File: config.mk
export PLATFORM = asap7
export DESIGN_NAME = mult_seq_controller_flat
export DESIGN_NICKNAME = d
export VERILOG_FILES = /design/src/rtl/mult_seq_controller_pkg.sv /design/src/rtl/mult_seq_controller_if.sv /design/src/rtl/mult_seq_controller_datapath.sv /design/src/rtl/mult_seq_controller.sv /design/src/flat_wrapper.sv
export SDC_FILE = /design/constraint.sdc
export NUM_CORES = 1
export LEC_CHECK = 0
export ABC_AREA = 0
export BUFFER_PORTS_ARGS = -buffer_cell BUFx2_ASAP7_75t_R
export CORE_ASPECT_RATIO = 0.5
export CORE_MARGIN = 2.5
export CORE_UTILIZATION = 60
export CORNER = TC
export DETAILED_ROUTE_END_ITERATION = 6
export PLACE_DENSITY = 0.83
export SKIP_CTS_REPAIR_TIMING = 1
export SLEW_MARGIN = 5
export SYNTH_ARGS = -nofsm -noshare
export SYNTH_HDL_FRONTEND = slang
export SYNTH_HIERARCHICAL = 1
export SYNTH_MINIMUM_KEEP_SIZE = 0
export SYNTH_SLANG_ARGS = --single-unit
File: constraint.sdc
# times in ps, capacitances in fF
create_clock -name clk -period 2610 [get_ports clk]
set_clock_uncertainty 5 [all_clocks]
set_input_delay 130.5 -clock clk [delete_from_list [all_inputs] [get_ports clk]]
set_output_delay 130.5 -clock clk [all_outputs]
set_load 2 [all_outputs]
File: src/rtl/mult_seq_controller_pkg.sv
// mult_seq_controller_pkg: shared state encoding and width constants for the sequential multiplier.
package mult_seq_controller_pkg;
    localparam int WIDTH_DEF = 16;
    localparam int PROD_W = 2 * WIDTH_DEF;
    typedef enum logic [1:0] {S_IDLE, S_RUN, S_DONE} state_t;
endpackage

File: src/rtl/mult_seq_controller_if.sv
// mult_seq_controller_if: start/done handshake, operands and held product.
interface mult_seq_controller_if import mult_seq_controller_pkg::*; #(parameter int WIDTH = WIDTH_DEF);
    logic               i_start;
    logic [WIDTH-1:0]   i_op_a;
    logic [WIDTH-1:0]   i_op_b;
    logic               o_ready;
    logic               o_busy;
    logic               o_done;
    logic [2*WIDTH-1:0] o_result;
    modport master (output i_start, i_op_a, i_op_b, input o_ready, o_busy, o_done, o_result);
    modport slave (input i_start, i_op_a, i_op_b, output o_ready, o_busy, o_done, o_result);
endinterface

File: src/rtl/mult_seq_controller_datapath.sv
// mult_step_datapath: one shift-and-add step built from a shared shifter and ripple-carry adder.
module logical_left_shift_32_bit #(parameter int W = 32) (
    input  logic [W-1:0]         i_data,
    input  logic [$clog2(W)-1:0] i_shamt,
    output logic [W-1:0]         o_data
);
    assign o_data = i_data << i_shamt;
endmodule

module ripple_carry_32_bit #(parameter int W = 32) (
    input  logic [W-1:0] i_a,
    input  logic [W-1:0] i_b,
    input  logic         i_cin,
    output logic [W-1:0] o_sum
);
    logic [W-1:0] w_c;
    assign w_c[0] = i_cin;
    for (genvar g = 0; g < W; g++) begin : g_fa
        assign o_sum[g] = i_a[g] ^ i_b[g] ^ w_c[g];
        if (g < W - 1) begin : g_c
            assign w_c[g+1] = (i_a[g] & i_b[g]) | (w_c[g] & (i_a[g] ^ i_b[g]));
        end
    end
endmodule

module mult_step_datapath import mult_seq_controller_pkg::*; #(parameter int WIDTH = WIDTH_DEF) (
    input  logic [2*WIDTH-1:0]       i_acc,
    input  logic [2*WIDTH-1:0]       i_a,
    input  logic [$clog2(WIDTH)-1:0] i_i,
    input  logic                     i_bit,
    input  logic                     i_last,
    output logic [2*WIDTH-1:0]       o_next_acc
);
    localparam int PW = 2 * WIDTH;
    localparam int PSW = $clog2(PW);
    logic [PW-1:0] w_sh, w_addend, w_sum;
    logic [PSW-1:0] w_shamt;
    assign w_shamt = PSW'(i_i);
    logical_left_shift_32_bit #(.W(PW)) u_shl (.i_data(i_a), .i_shamt(w_shamt), .o_data(w_sh));
    // The sign bit carries negative weight, so the last step adds ~sh + 1.
    assign w_addend = i_last ? ~w_sh : w_sh;
    ripple_carry_32_bit #(.W(PW)) u_add (.i_a(i_acc), .i_b(w_addend), .i_cin(i_last), .o_sum(w_sum));
    assign o_next_acc = i_bit ? w_sum : i_acc;
endmodule

File: src/rtl/mult_seq_controller.sv
// mult_seq_controller: signed multi-cycle shift-and-add multiplier, one multiplier bit per clock.
module mult_seq_controller import mult_seq_controller_pkg::*; #(
    parameter int WIDTH      = WIDTH_DEF,
    parameter bit EARLY_EXIT = 1'b0
) (
    input logic clk,
    input logic rst,
    mult_seq_controller_if.slave bus
);
    localparam int PW = 2 * WIDTH;
    localparam int SW = $clog2(WIDTH);
    state_t r_state, w_next;
    logic [SW-1:0] r_step;
    logic [PW-1:0] r_a, r_acc, r_result, w_next_acc;
    logic [WIDTH-1:0] r_b;
    logic [SW:0] w_step_inc;
    logic w_accept, w_last, w_finish;

    assign w_accept = (r_state != S_RUN) && bus.i_start;
    assign w_last = r_step == SW'(WIDTH - 1);
    assign w_step_inc = {1'b0, r_step} + 1'b1;
    assign w_finish = w_last || (EARLY_EXIT && ((r_b >> w_step_inc) == '0));

    mult_step_datapath #(.WIDTH(WIDTH)) u_step (
        .i_acc(r_acc), .i_a(r_a), .i_i(r_step), .i_bit(r_b[r_step]), .i_last(w_last),
        .o_next_acc(w_next_acc)
    );

    always_comb begin
        w_next = (r_state == S_RUN) ? (w_finish ? S_DONE : S_RUN) : (w_accept ? S_RUN : S_IDLE);
    end

    always_ff @(posedge clk) begin
        if (rst) r_state <= S_IDLE;
        else r_state <= w_next;
    end

    always_ff @(posedge clk) begin
        if (rst) begin
            r_a <= '0;
            r_b <= '0;
            r_acc <= '0;
            r_step <= '0;
            r_result <= '0;
        end else if (w_accept) begin
            r_a <= {{WIDTH{bus.i_op_a[WIDTH-1]}}, bus.i_op_a};
            r_b <= bus.i_op_b;
            r_acc <= '0;
            r_step <= '0;
        end else if (r_state == S_RUN) begin
            r_acc <= w_next_acc;
            r_step <= r_step + 1'b1;
            if (w_finish) r_result <= w_next_acc;
        end
    end

    assign bus.o_ready = r_state != S_RUN;
    assign bus.o_busy = r_state == S_RUN;
    assign bus.o_done = r_state == S_DONE;
    assign bus.o_result = r_result;
endmodule
File: src/flat_wrapper.sv
// flat-port wrapper written by rule: the top's interface ports become plain ports
module mult_seq_controller_flat import mult_seq_controller_pkg::*;
#(
    parameter int WIDTH      = WIDTH_DEF,
    parameter bit EARLY_EXIT = 1'b0
)
  (clk, rst, bus_i_start, bus_i_op_a, bus_i_op_b, bus_o_ready, bus_o_busy, bus_o_done, bus_o_result);
  mult_seq_controller_if #(.WIDTH(WIDTH)) bus_i ();
  input logic clk;
  input logic rst;
  input wire logic [$bits(bus_i.i_start)-1:0] bus_i_start;
  input wire logic [$bits(bus_i.i_op_a)-1:0] bus_i_op_a;
  input wire logic [$bits(bus_i.i_op_b)-1:0] bus_i_op_b;
  output wire logic [$bits(bus_i.o_ready)-1:0] bus_o_ready;
  output wire logic [$bits(bus_i.o_busy)-1:0] bus_o_busy;
  output wire logic [$bits(bus_i.o_done)-1:0] bus_o_done;
  output wire logic [$bits(bus_i.o_result)-1:0] bus_o_result;
  assign bus_i.i_start = bus_i_start;
  assign bus_i.i_op_a = bus_i_op_a;
  assign bus_i.i_op_b = bus_i_op_b;
  assign bus_o_ready = bus_i.o_ready;
  assign bus_o_busy = bus_i.o_busy;
  assign bus_o_done = bus_i.o_done;
  assign bus_o_result = bus_i.o_result;
  mult_seq_controller #(.WIDTH(WIDTH), .EARLY_EXIT(EARLY_EXIT)) u_core (.clk(clk), .rst(rst), .bus(bus_i));
endmodule
==> results of run 1 <==
logic make-up (layout without fill, tap and decap cells):
kind of cell	Yosys count	after routing	share of synthesized area [%]
AO/OA/AOI/OAI	303	303	31.20
XOR/XNOR	35	35	5.051
adder cells (fa/ha/maj)	31	31	5.621
buffers and inverters	255	272	13.90
flip-flops	102	102	26.42
other	1	1	0.03886
AND/OR/NAND/NOR	224	224	17.77
area by class of cell:
type	instances	area, um^2	share of cell area [%]
Multi-Input combinational cell	593	67.14	58.29
Clock buffer	12	1.866	1.620
Tap cell	70	2.041	1.772
Clock inverter	3	0.5832	0.5063
Inverter	179	7.946	6.899
Timing Repair Buffer	78	5.817	5.051
Sequential cell	102	29.74	25.82
Tie cell	1	0.04374	0.03797
layer usage:
| layer | vias to the layer above | GRT usage (%) | wire (um) |
|---|---|---|---|
| M1 | 3123 | - | - |
| M5 | 0 | 1.768 | 70 |
| M6 | 0 | 0 | 0 |
| M3 | 560 | 13.11 | 949 |
| M7 | - | 0 | 0 |
| M2 | 4331 | 18.74 | 893 |
| M4 | 68 | 2.696 | 302 |
worst max-delay path: cells and delay by family, from the launching register on:
kind,cells,cell delay (ps)
xor+xnor,2,59
buf+inv,31,638
flops,1,100
compound gates,3,110
fa+ha+maj,30,704
simple gates,4,97
synth_stat cells:
cell type,instances
AO22x2,1
AO21x1,45
NAND2x1,67
NAND2x2,1
AOI21x1,26
AO222x2,2
XOR2x1,3
AO221x1,11
XNOR2x1,2
AND2x4,2
OA21x2,22
OR2x2,6
AO22x1,31
NOR2x1,14
FAx1,31
INVx4,2
XOR2x2,29
OR4x1,6
AOI221x1,5
AOI211x1,5
NAND3x1,1
INVx2,2
BUFx3,13
BUFx12f,5
OA211x2,116
OAI21x1,5
BUFx6f,14
INVx1,175
AND2x2,71
AO211x2,1
AO21x2,30
DFFHQNx1,102
AOI22x1,1
NOR3x1,1
OAI22x1,2
OR3x1,40
XNOR2x2,1
TIELOx1,1
BUFx2,44
AND3x1,15
registers in the layout, indices dropped and copies added (netlist names):
| signal | cells |
|---|---|
| u_core/r_state | 2 |
| u_core/r_b | 16 |
| u_core/r_a | 16 |
| u_core/r_acc | 32 |
| u_core/r_step | 4 |
| u_core/bus.o_result | 32 |
worst max path at each step:
stage / depth (start not counted) / start / end
finish: 70 / u_core/r_step[0] / u_core/r_acc[31]
global route: 70 / u_core/r_step[0] / u_core/r_acc[31]
CTS: 70 / u_core/r_step[0] / u_core/r_acc[31]
detailed placement: 70 / u_core/r_step[0] / u_core/r_acc[31]
global placement: 70 / u_core/r_step[0] / u_core/r_acc[31]
floorplan: 71 / u_core/r_step[2] / u_core/r_acc[31]
metrics by stage:
stage | total power [uW] | util (%) | cell area, um^2 | std cells | hold slack, ps
after floorplan | 84.96 | - | 112.6 | 951 | 66.35
final | 118.0 | 63.05 | 115.2 | 1038 | 65.44
after CTS | 118.0 | 63.05 | 115.2 | 1038 | 62.87
after global routing | 121.3 | 63.05 | 115.2 | 1038 | 61.15
after global placement | 86.99 | 61.71 | 112.7 | 1023 | 70.89
after detailed placement | 87.41 | 61.71 | 112.7 | 1023 | 72.07
power by group through the flow:
stage	Clock (uW)	Combinational (uW)	Sequential, uW
finish	32.4	36.2	49.5
global route	33.8	37.9	49.6
CTS	32.5	36.0	49.5
detailed placement	0	35.9	51.5
global placement	0	35.5	51.5
floorplan	0	33.7	51.2
==> flow_summary.ini, run 1 <==
[status]
status = complete, no violations

[placed_design]
place_ws_ps = 885.9
dp_hpwl_mm = 1.644
io_buffers = 69
gp_congestion = 0.5799

[detailed_routing]
via_per_inst = 7.786
drtIter0Drc = 307
drt_wl_total_mm = 2.215
first_pass_iters = 4
ant_nets = 0
route.detailed.drc = 0
wl_per_cell_um = 2.134
num_vias = 8082

[floorplan]
dieArea_um2 = 357.9
die_width_um = 24.37
die_y_um = 14.69
rows = 35
pin_count = 70
core_area_um2 = 182.7
start_util_pct = 61.62

[critical_path]
start_kind = flip-flop
slowest_delay_ps = 100
r2r_slack_ps = 878
required_ps = 2670
crit_fanout = 33
reg2reg_depth = 70
rr_endpoint = u_core/r_acc[31]
reg2reg_from = u_core/r_step[0]
crit_slowest_cell = DFFHQNx1
crit_arrival_ps = 1792
end_kind = flip-flop
path_class = flip-flop to flip-flop

[sta]
timing.fmax_ghz = 0.5773
setup_viol = 0
rsz0062_at_grt = false
post-route-worst-setup-slack_ps = 877.8
period_minus_slack_ps = 1732
finalCritPeriodShare_pct = 66.37
timing_hold_violations_final = 0
drv_slew = 0
slew_headroom_pct = 17.18
worst_pin_slew_ps = 265.0
setup_tns_ps = 0

[power_and_ir_drop]
p_leak_uw = 0.1071
p_seq_share_pct = 41.9
switchingPower_uw = 36.65
comb_power_share_pct = 30.7
p_int_uw = 81.23
swShare_pct = 31.06
peakVddDrop_v = 0.0003754
pwr-share-clk_pct = 27.4
power.density_nw_per_um2 = 1024

[clock_tree]
cts.sinks = 102
cts_max_path_buffers = 2
clk_latency_ps = 70
cts_buffers = 9
clk_pin_slew_ps = 34
cts-root-buf = BUFx4
cts_tree = built
h-tree-depth = 3

[yosys]
syn_inst = 951
synth_seq_area_share_pct = 26.42
syn_area_um2 = 112.6
synth_fp_nets = 1017
synth_top_area_cell = DFFHQNx1
ys_ff_latch = 102
yosys.area.top_type_share_pct = 26.42
ys_types = 40
yosysWarningCount = 36
synth.avg_cell_area_um2 = 0.1184
ys_top_cells_by_area = DFFHQNx1, OA211x2, INVx1

[layout]
final_common_cell = INVx1
area_growth_pct = 2.319
nFillCells = 979
n_antenna_cell = 0
drive_gt1_share_pct = 39.15
layout_common_cells = INVx1, OA211x2, DFFHQNx1
nNetsFinal = 1030

[grt]
grt_usage_pct = 7.443
grt_max_degree = 67
grt_pass1_wl_mm = 3.543
grt-ovfl-total = 0
grt_pass1_vias = 6958

[min_path]
holdPathStages = 2
hp-start = rst
hp-class = input pin to flip-flop
whs_endpoint = u_core/r_state[1]

[flow_run]
maxCapViolations = 0
(Power assumes the default switching activity.)
==> run 2, diff against run 1 <==
Settings changed: CORE_UTILIZATION 60 to 55, PLACE_DENSITY 0.83 to 0.8.
Clock period 2610 ps to 1504 ps, I/O delays scaled along.
==> run 2 against run 1 <==
Effect of this change:
- critical path depth unchanged
- non-clock buffer count increased by 29
- critical endpoint unchanged
- register-to-register slack got worse by 920 ps
- routed wire length increased by 0.36%
- critical path type unchanged
- the flow now finishes with violations (setup timing)
==> flow_summary.ini, run 2 (same netlist as run 1, synthesis figures left out) <==
[clock_tree]
cts.sinks = 102
cts_tree = built
clk_pin_slew_ps = 29
h-tree-depth = 3
clk_latency_ps = 68
cts-root-buf = BUFx4
cts_buffers = 9
cts_max_path_buffers = 2

[critical_path]
required_ps = 1563
start_kind = flip-flop
crit_arrival_ps = 1606
slowest_delay_ps = 64
cpMostUsedCell = FAx1
path_class = flip-flop to flip-flop
crit_slowest_cell = DFFHQNx1
r2r_slack_ps = -43
end_kind = flip-flop
crit_fanout = 3

[grt]
grt_pass1_vias = 7207
grt_usage_pct = 6.956
grt-ovfl-total = 0
grt_max_degree = 68
grt_pass1_wl_mm = 3.579

[sta]
setup_viol = 4
slew_headroom_pct = 20.10
finalCritPeriodShare_pct = 102.9
drv_slew = 0
timing.fmax_ghz = 0.6465
timing_hold_violations_final = 0
period_minus_slack_ps = 1547
setup_tns_ps = -120.2
worst_pin_slew_ps = 255.7
rsz0062_at_grt = true
post-route-worst-setup-slack_ps = -42.90

[placed_design]
placedInstanceArea_um2 = 115.5
place_ws_ps = -55.05
gp_congestion = 0.5790
dp.cells = 1054
dp_hpwl_mm = 1.700
io_buffers = 69

[layout]
drive_gt1_share_pct = 41.27
post_layout_nonfiller_instances = 1068
postLayoutCellArea_um2 = 117.6
utilization_pct = 60.05
layout_common_cells = INVx1, OA211x2, DFFHQNx1
area_growth_pct = 4.430
nNetsFinal = 1059
nFillCells = 1057
n_antenna_cell = 0
final_common_cell = INVx1

[power_and_ir_drop]
power.density_nw_per_um2 = 1722
peakVddDrop_v = 0.0007806
p_leak_uw = 0.1121

[floorplan]
rows = 36
start_util_pct = 57.50
dieArea_um2 = 381.4
core_area_um2 = 195.8
die_y_um = 15.12
die_width_um = 25.23
pin_count = 70

[detailed_routing]
via_per_inst = 7.627
wl_m4_um = 271
drtIter0Drc = 244
num_vias = 8146
ant_nets = 0
route.detailed.drc = 0
first_pass_iters = 4
drt_wl_total_mm = 2.223
wl_per_cell_um = 2.081
wl_m2_um = 881
wl_m3_mm = 1.015

[status]
failed_checks = setup timing
status = finished with violations

[min_path]
hp-class = input pin to flip-flop

[flow_run]
maxCapViolations = 0
[run 2: cell count changes in the layout (fill, tap and decap cells not counted), moves of 2 or more]
cell / change
INVx6: -2
BUFx10: +3
INVx1: -3
INVx2: +3
BUFx3: +28
[run 2: report_power, final]
group          switching, uW  leakage (uW)  internal, uW
logic                   32.9        0.0866          31.8
registers               1.32        0.0227          84.3
clock network           26.1       0.00279          26.0
total                   60.3         0.112           142
[run 2: path summary, 6_finish.rpt]
path / from / endpoint / depth (start not counted)
max: u_core/r_step[1] / u_core/r_acc[31] / 70
min: rst / u_core/r_state[1] / 2
max reg2reg: u_core/r_step[1] / u_core/r_acc[31] / 70
min reg2reg: u_core/r_acc[30] / u_core/r_acc[30] / 2
[run 2: per-layer routing]
layer / GRT usage (%) / up-vias / part of all wire [%]
M1: - / 3180 / -
M2: 16.72 / 4393 / 40
M3: 13.00 / 516 / 46
M4: 2.682 / 57 / 12
M5: 1.370 / 0 / 2.4
M6: 0 / 0 / 0
M7: 0 / - / 0
[run 2: area by class of cell]
cell class	instances	area (um^2)	share of cell area (%)
clock inverter	1	0.07290	0.06201
inverter	179	7.990	6.796
sequential	102	29.74	25.30
tie	1	0.04374	0.03721
clock buffer	13	1.968	1.674
tap	72	2.100	1.786
multi-input combinational	593	67.26	57.21
timing repair buffer	107	8.384	7.131
[run 2: worst max-delay path: cells and delay by family, from the launching register on]
kind | cells | cell delay [ps]
AOI/OAI and AO/OA | 2 | 64
xor gates and xnor gates | 2 | 58
adders and majority gates | 31 | 722
buffers and inverters | 31 | 531
DFF | 1 | 64
and+or+nand+nor | 4 | 95
[run 2: through the flow]
step                power [uW]  hold WS, ps
detailed placement       153.3        75.88
global route             208.2        6.217
CTS                      202.3        9.132
finish                   202.5        10.49
floorplan                147.6        66.35
global placement         152.6        74.22
==> run 3, diff against run 2 <==
Settings changed: ABC_AREA 0 to 1, CORE_UTILIZATION 55 to 56, PLACE_DENSITY 0.8 to 0.81.
==> run 3 against run 2 <==
Effect of this change:
- critical endpoint unchanged
- via count increased by 7.5%
- non-clock buffer count increased by 38
- the flow still finishes with violations (setup timing)
- first-iteration DRC count decreased by 8.2%
- final cell count increased by 19%
==> flow_summary.ini, run 3 <==
[layout]
area_growth_pct = 5.541
postLayoutCellArea_um2 = 139.1
nNetsFinal = 1253
post_layout_nonfiller_instances = 1270
utilization_pct = 61.01
layout_common_cells = NAND2x1, INVx1, AOI21x1
final_common_cell = NAND2x1
drive_gt1_share_pct = 30.12
nFillCells = 1165
n_antenna_cell = 0

[power_and_ir_drop]
peakVddDrop_v = 0.0008410
power.density_nw_per_um2 = 1399
p_leak_uw = 0.1346

[grt]
grt_pass1_wl_mm = 3.967
grt_usage_pct = 7.087
grt-ovfl-total = 0
grt_pass1_vias = 8214
grt_max_degree = 66

[yosys]
ys_top_cells_by_area = DFFHQNx1, NAND2x1, AOI21x1
ys_types = 33
synth.avg_cell_area_um2 = 0.1192
ys_ff_latch = 102
syn_inst = 1106
postSynth.asyncResetShare_pct = 0
synth_seq_area_share_pct = 22.56
synth_top_area_cell = DFFHQNx1
synth.most_common_cell = NAND2x1
syn_area_um2 = 131.8
yosysWarningCount = 36
yosys.area.top_type_share_pct = 22.56
ys.flop_type = DFFHQNx1
synth_commonest_cells = NAND2x1, INVx1, AOI21x1

[sta]
worst_pin_slew_ps = 223.7
rsz0062_at_grt = true
period_minus_slack_ps = 1569
finalCritPeriodShare_pct = 104.3
timing_hold_violations_final = 0
drv_slew = 0
setup_viol = 6
post-route-worst-setup-slack_ps = -64.65
timing.fmax_ghz = 0.6375
slew_headroom_pct = 30.11

[detailed_routing]
wl_m3_mm = 1.102
wl_m2_um = 936
first_pass_iters = 4
num_vias = 8759
ant_nets = 0
wl_per_cell_um = 1.890
via_per_inst = 6.897
route.detailed.drc = 0
wl_m4_um = 275
drt_wl_total_mm = 2.400
drtIter0Drc = 224
routed.top_layer = M5

[critical_path]
crit_slowest_cell = DFFHQNx2
cpMostUsedCell = FAx1
crit_arrival_ps = 1611
start_kind = flip-flop
r2r_slack_ps = -65
required_ps = 1547
crit_fanout = 2
slowest_delay_ps = 74
end_kind = flip-flop
path_class = flip-flop to flip-flop

[min_path]
hp-class = input pin to flip-flop

[status]
status = finished with violations
failed_checks = setup timing

[floorplan]
die_width_um = 26.70
rows = 39
pin_count = 70
dieArea_um2 = 423.1
start_util_pct = 57.81
core_area_um2 = 228.0
die_y_um = 15.85

[placed_design]
io_buffers = 69
gp_congestion = 0.5538
dp_hpwl_mm = 1.887
dp.cells = 1249
place_ws_ps = -93.25
placedInstanceArea_um2 = 136.3

[clock_tree]
clk_pin_slew_ps = 21
cts_max_path_buffers = 2
cts_buffers = 9
cts_tree = built
cts.sinks = 102
clk_latency_ps = 59
cts-root-buf = BUFx8
h-tree-depth = 3

[flow_run]
maxCapViolations = 0
[run 3: layer usage]
layer	up-vias	global-route usage (%)
M3	424	13.12
M2	4695	17.06
M1	3571	-
M5	0	1.775
M7	-	0
M4	69	2.558
M6	0	0
[run 3: kinds of logic after synthesis]
kind of cell	synth area share (%)
flip-flops	22.56
adder cells (fa/ha/maj)	4.800
XOR/XNOR	4.181
buffers and inverters	12.69
AND/OR/NAND/NOR	29.30
other	0.03318
AO/OA/AOI/OAI	26.44
[run 3: final timing paths]
kind	startpoint	to	cells past startpoint
setup / recovery	u_core/r_step[0]	u_core/r_acc[31]	72
hold / removal	bus_i_start	u_core/r_state[0]	3
hold reg to reg	u_core/bus.o_result[31]	u_core/bus.o_result[31]	1
setup reg to reg	u_core/r_step[0]	u_core/r_acc[31]	72
[run 3: worst max-delay path, delay by kind of cell (launching register included)]
family / cells / cell delay [ps]
xor gates and xnor gates: 2 / 69
buffers and inverters: 31 / 531
AOI/OAI and AO/OA: 1 / 19
DFF: 1 / 74
and+or+nand+nor: 7 / 139
adders and majority gates: 31 / 716
[run 3: layout make-up]
cell class / instances / area (um^2) / area share [%]
multi-input cells: 768 / 85.32 / 61.33
flip-flops and latches: 102 / 29.76 / 21.39
repair buffers: 145 / 11.91 / 8.562
inverters: 158 / 7.407 / 5.324
well taps: 78 / 2.274 / 1.635
clock buffers: 11 / 1.808 / 1.300
clock inverters: 5 / 0.5103 / 0.3668
tie cells: 3 / 0.1312 / 0.09432
[run 3: per-stage QoR]
stage                     TNS [ps]  hold slack [ps]  power (uW)
after floorplan             -393.6            45.38       137.9
after global placement      -368.7            48.00       141.7
after detailed placement    -484.9            48.15       142.4
after CTS                   -521.9            32.85       194.4
after global routing        -985.3            32.18       200.0
final                       -293.5            34.39       194.7
[run 3: power breakdown]
| group | internal [uW] | switching [uW] |
|---|---|---|
| sequential | 83.0 | 1.80 |
| combinational | 22.7 | 32.5 |
| clock | 24.9 | 29.7 |
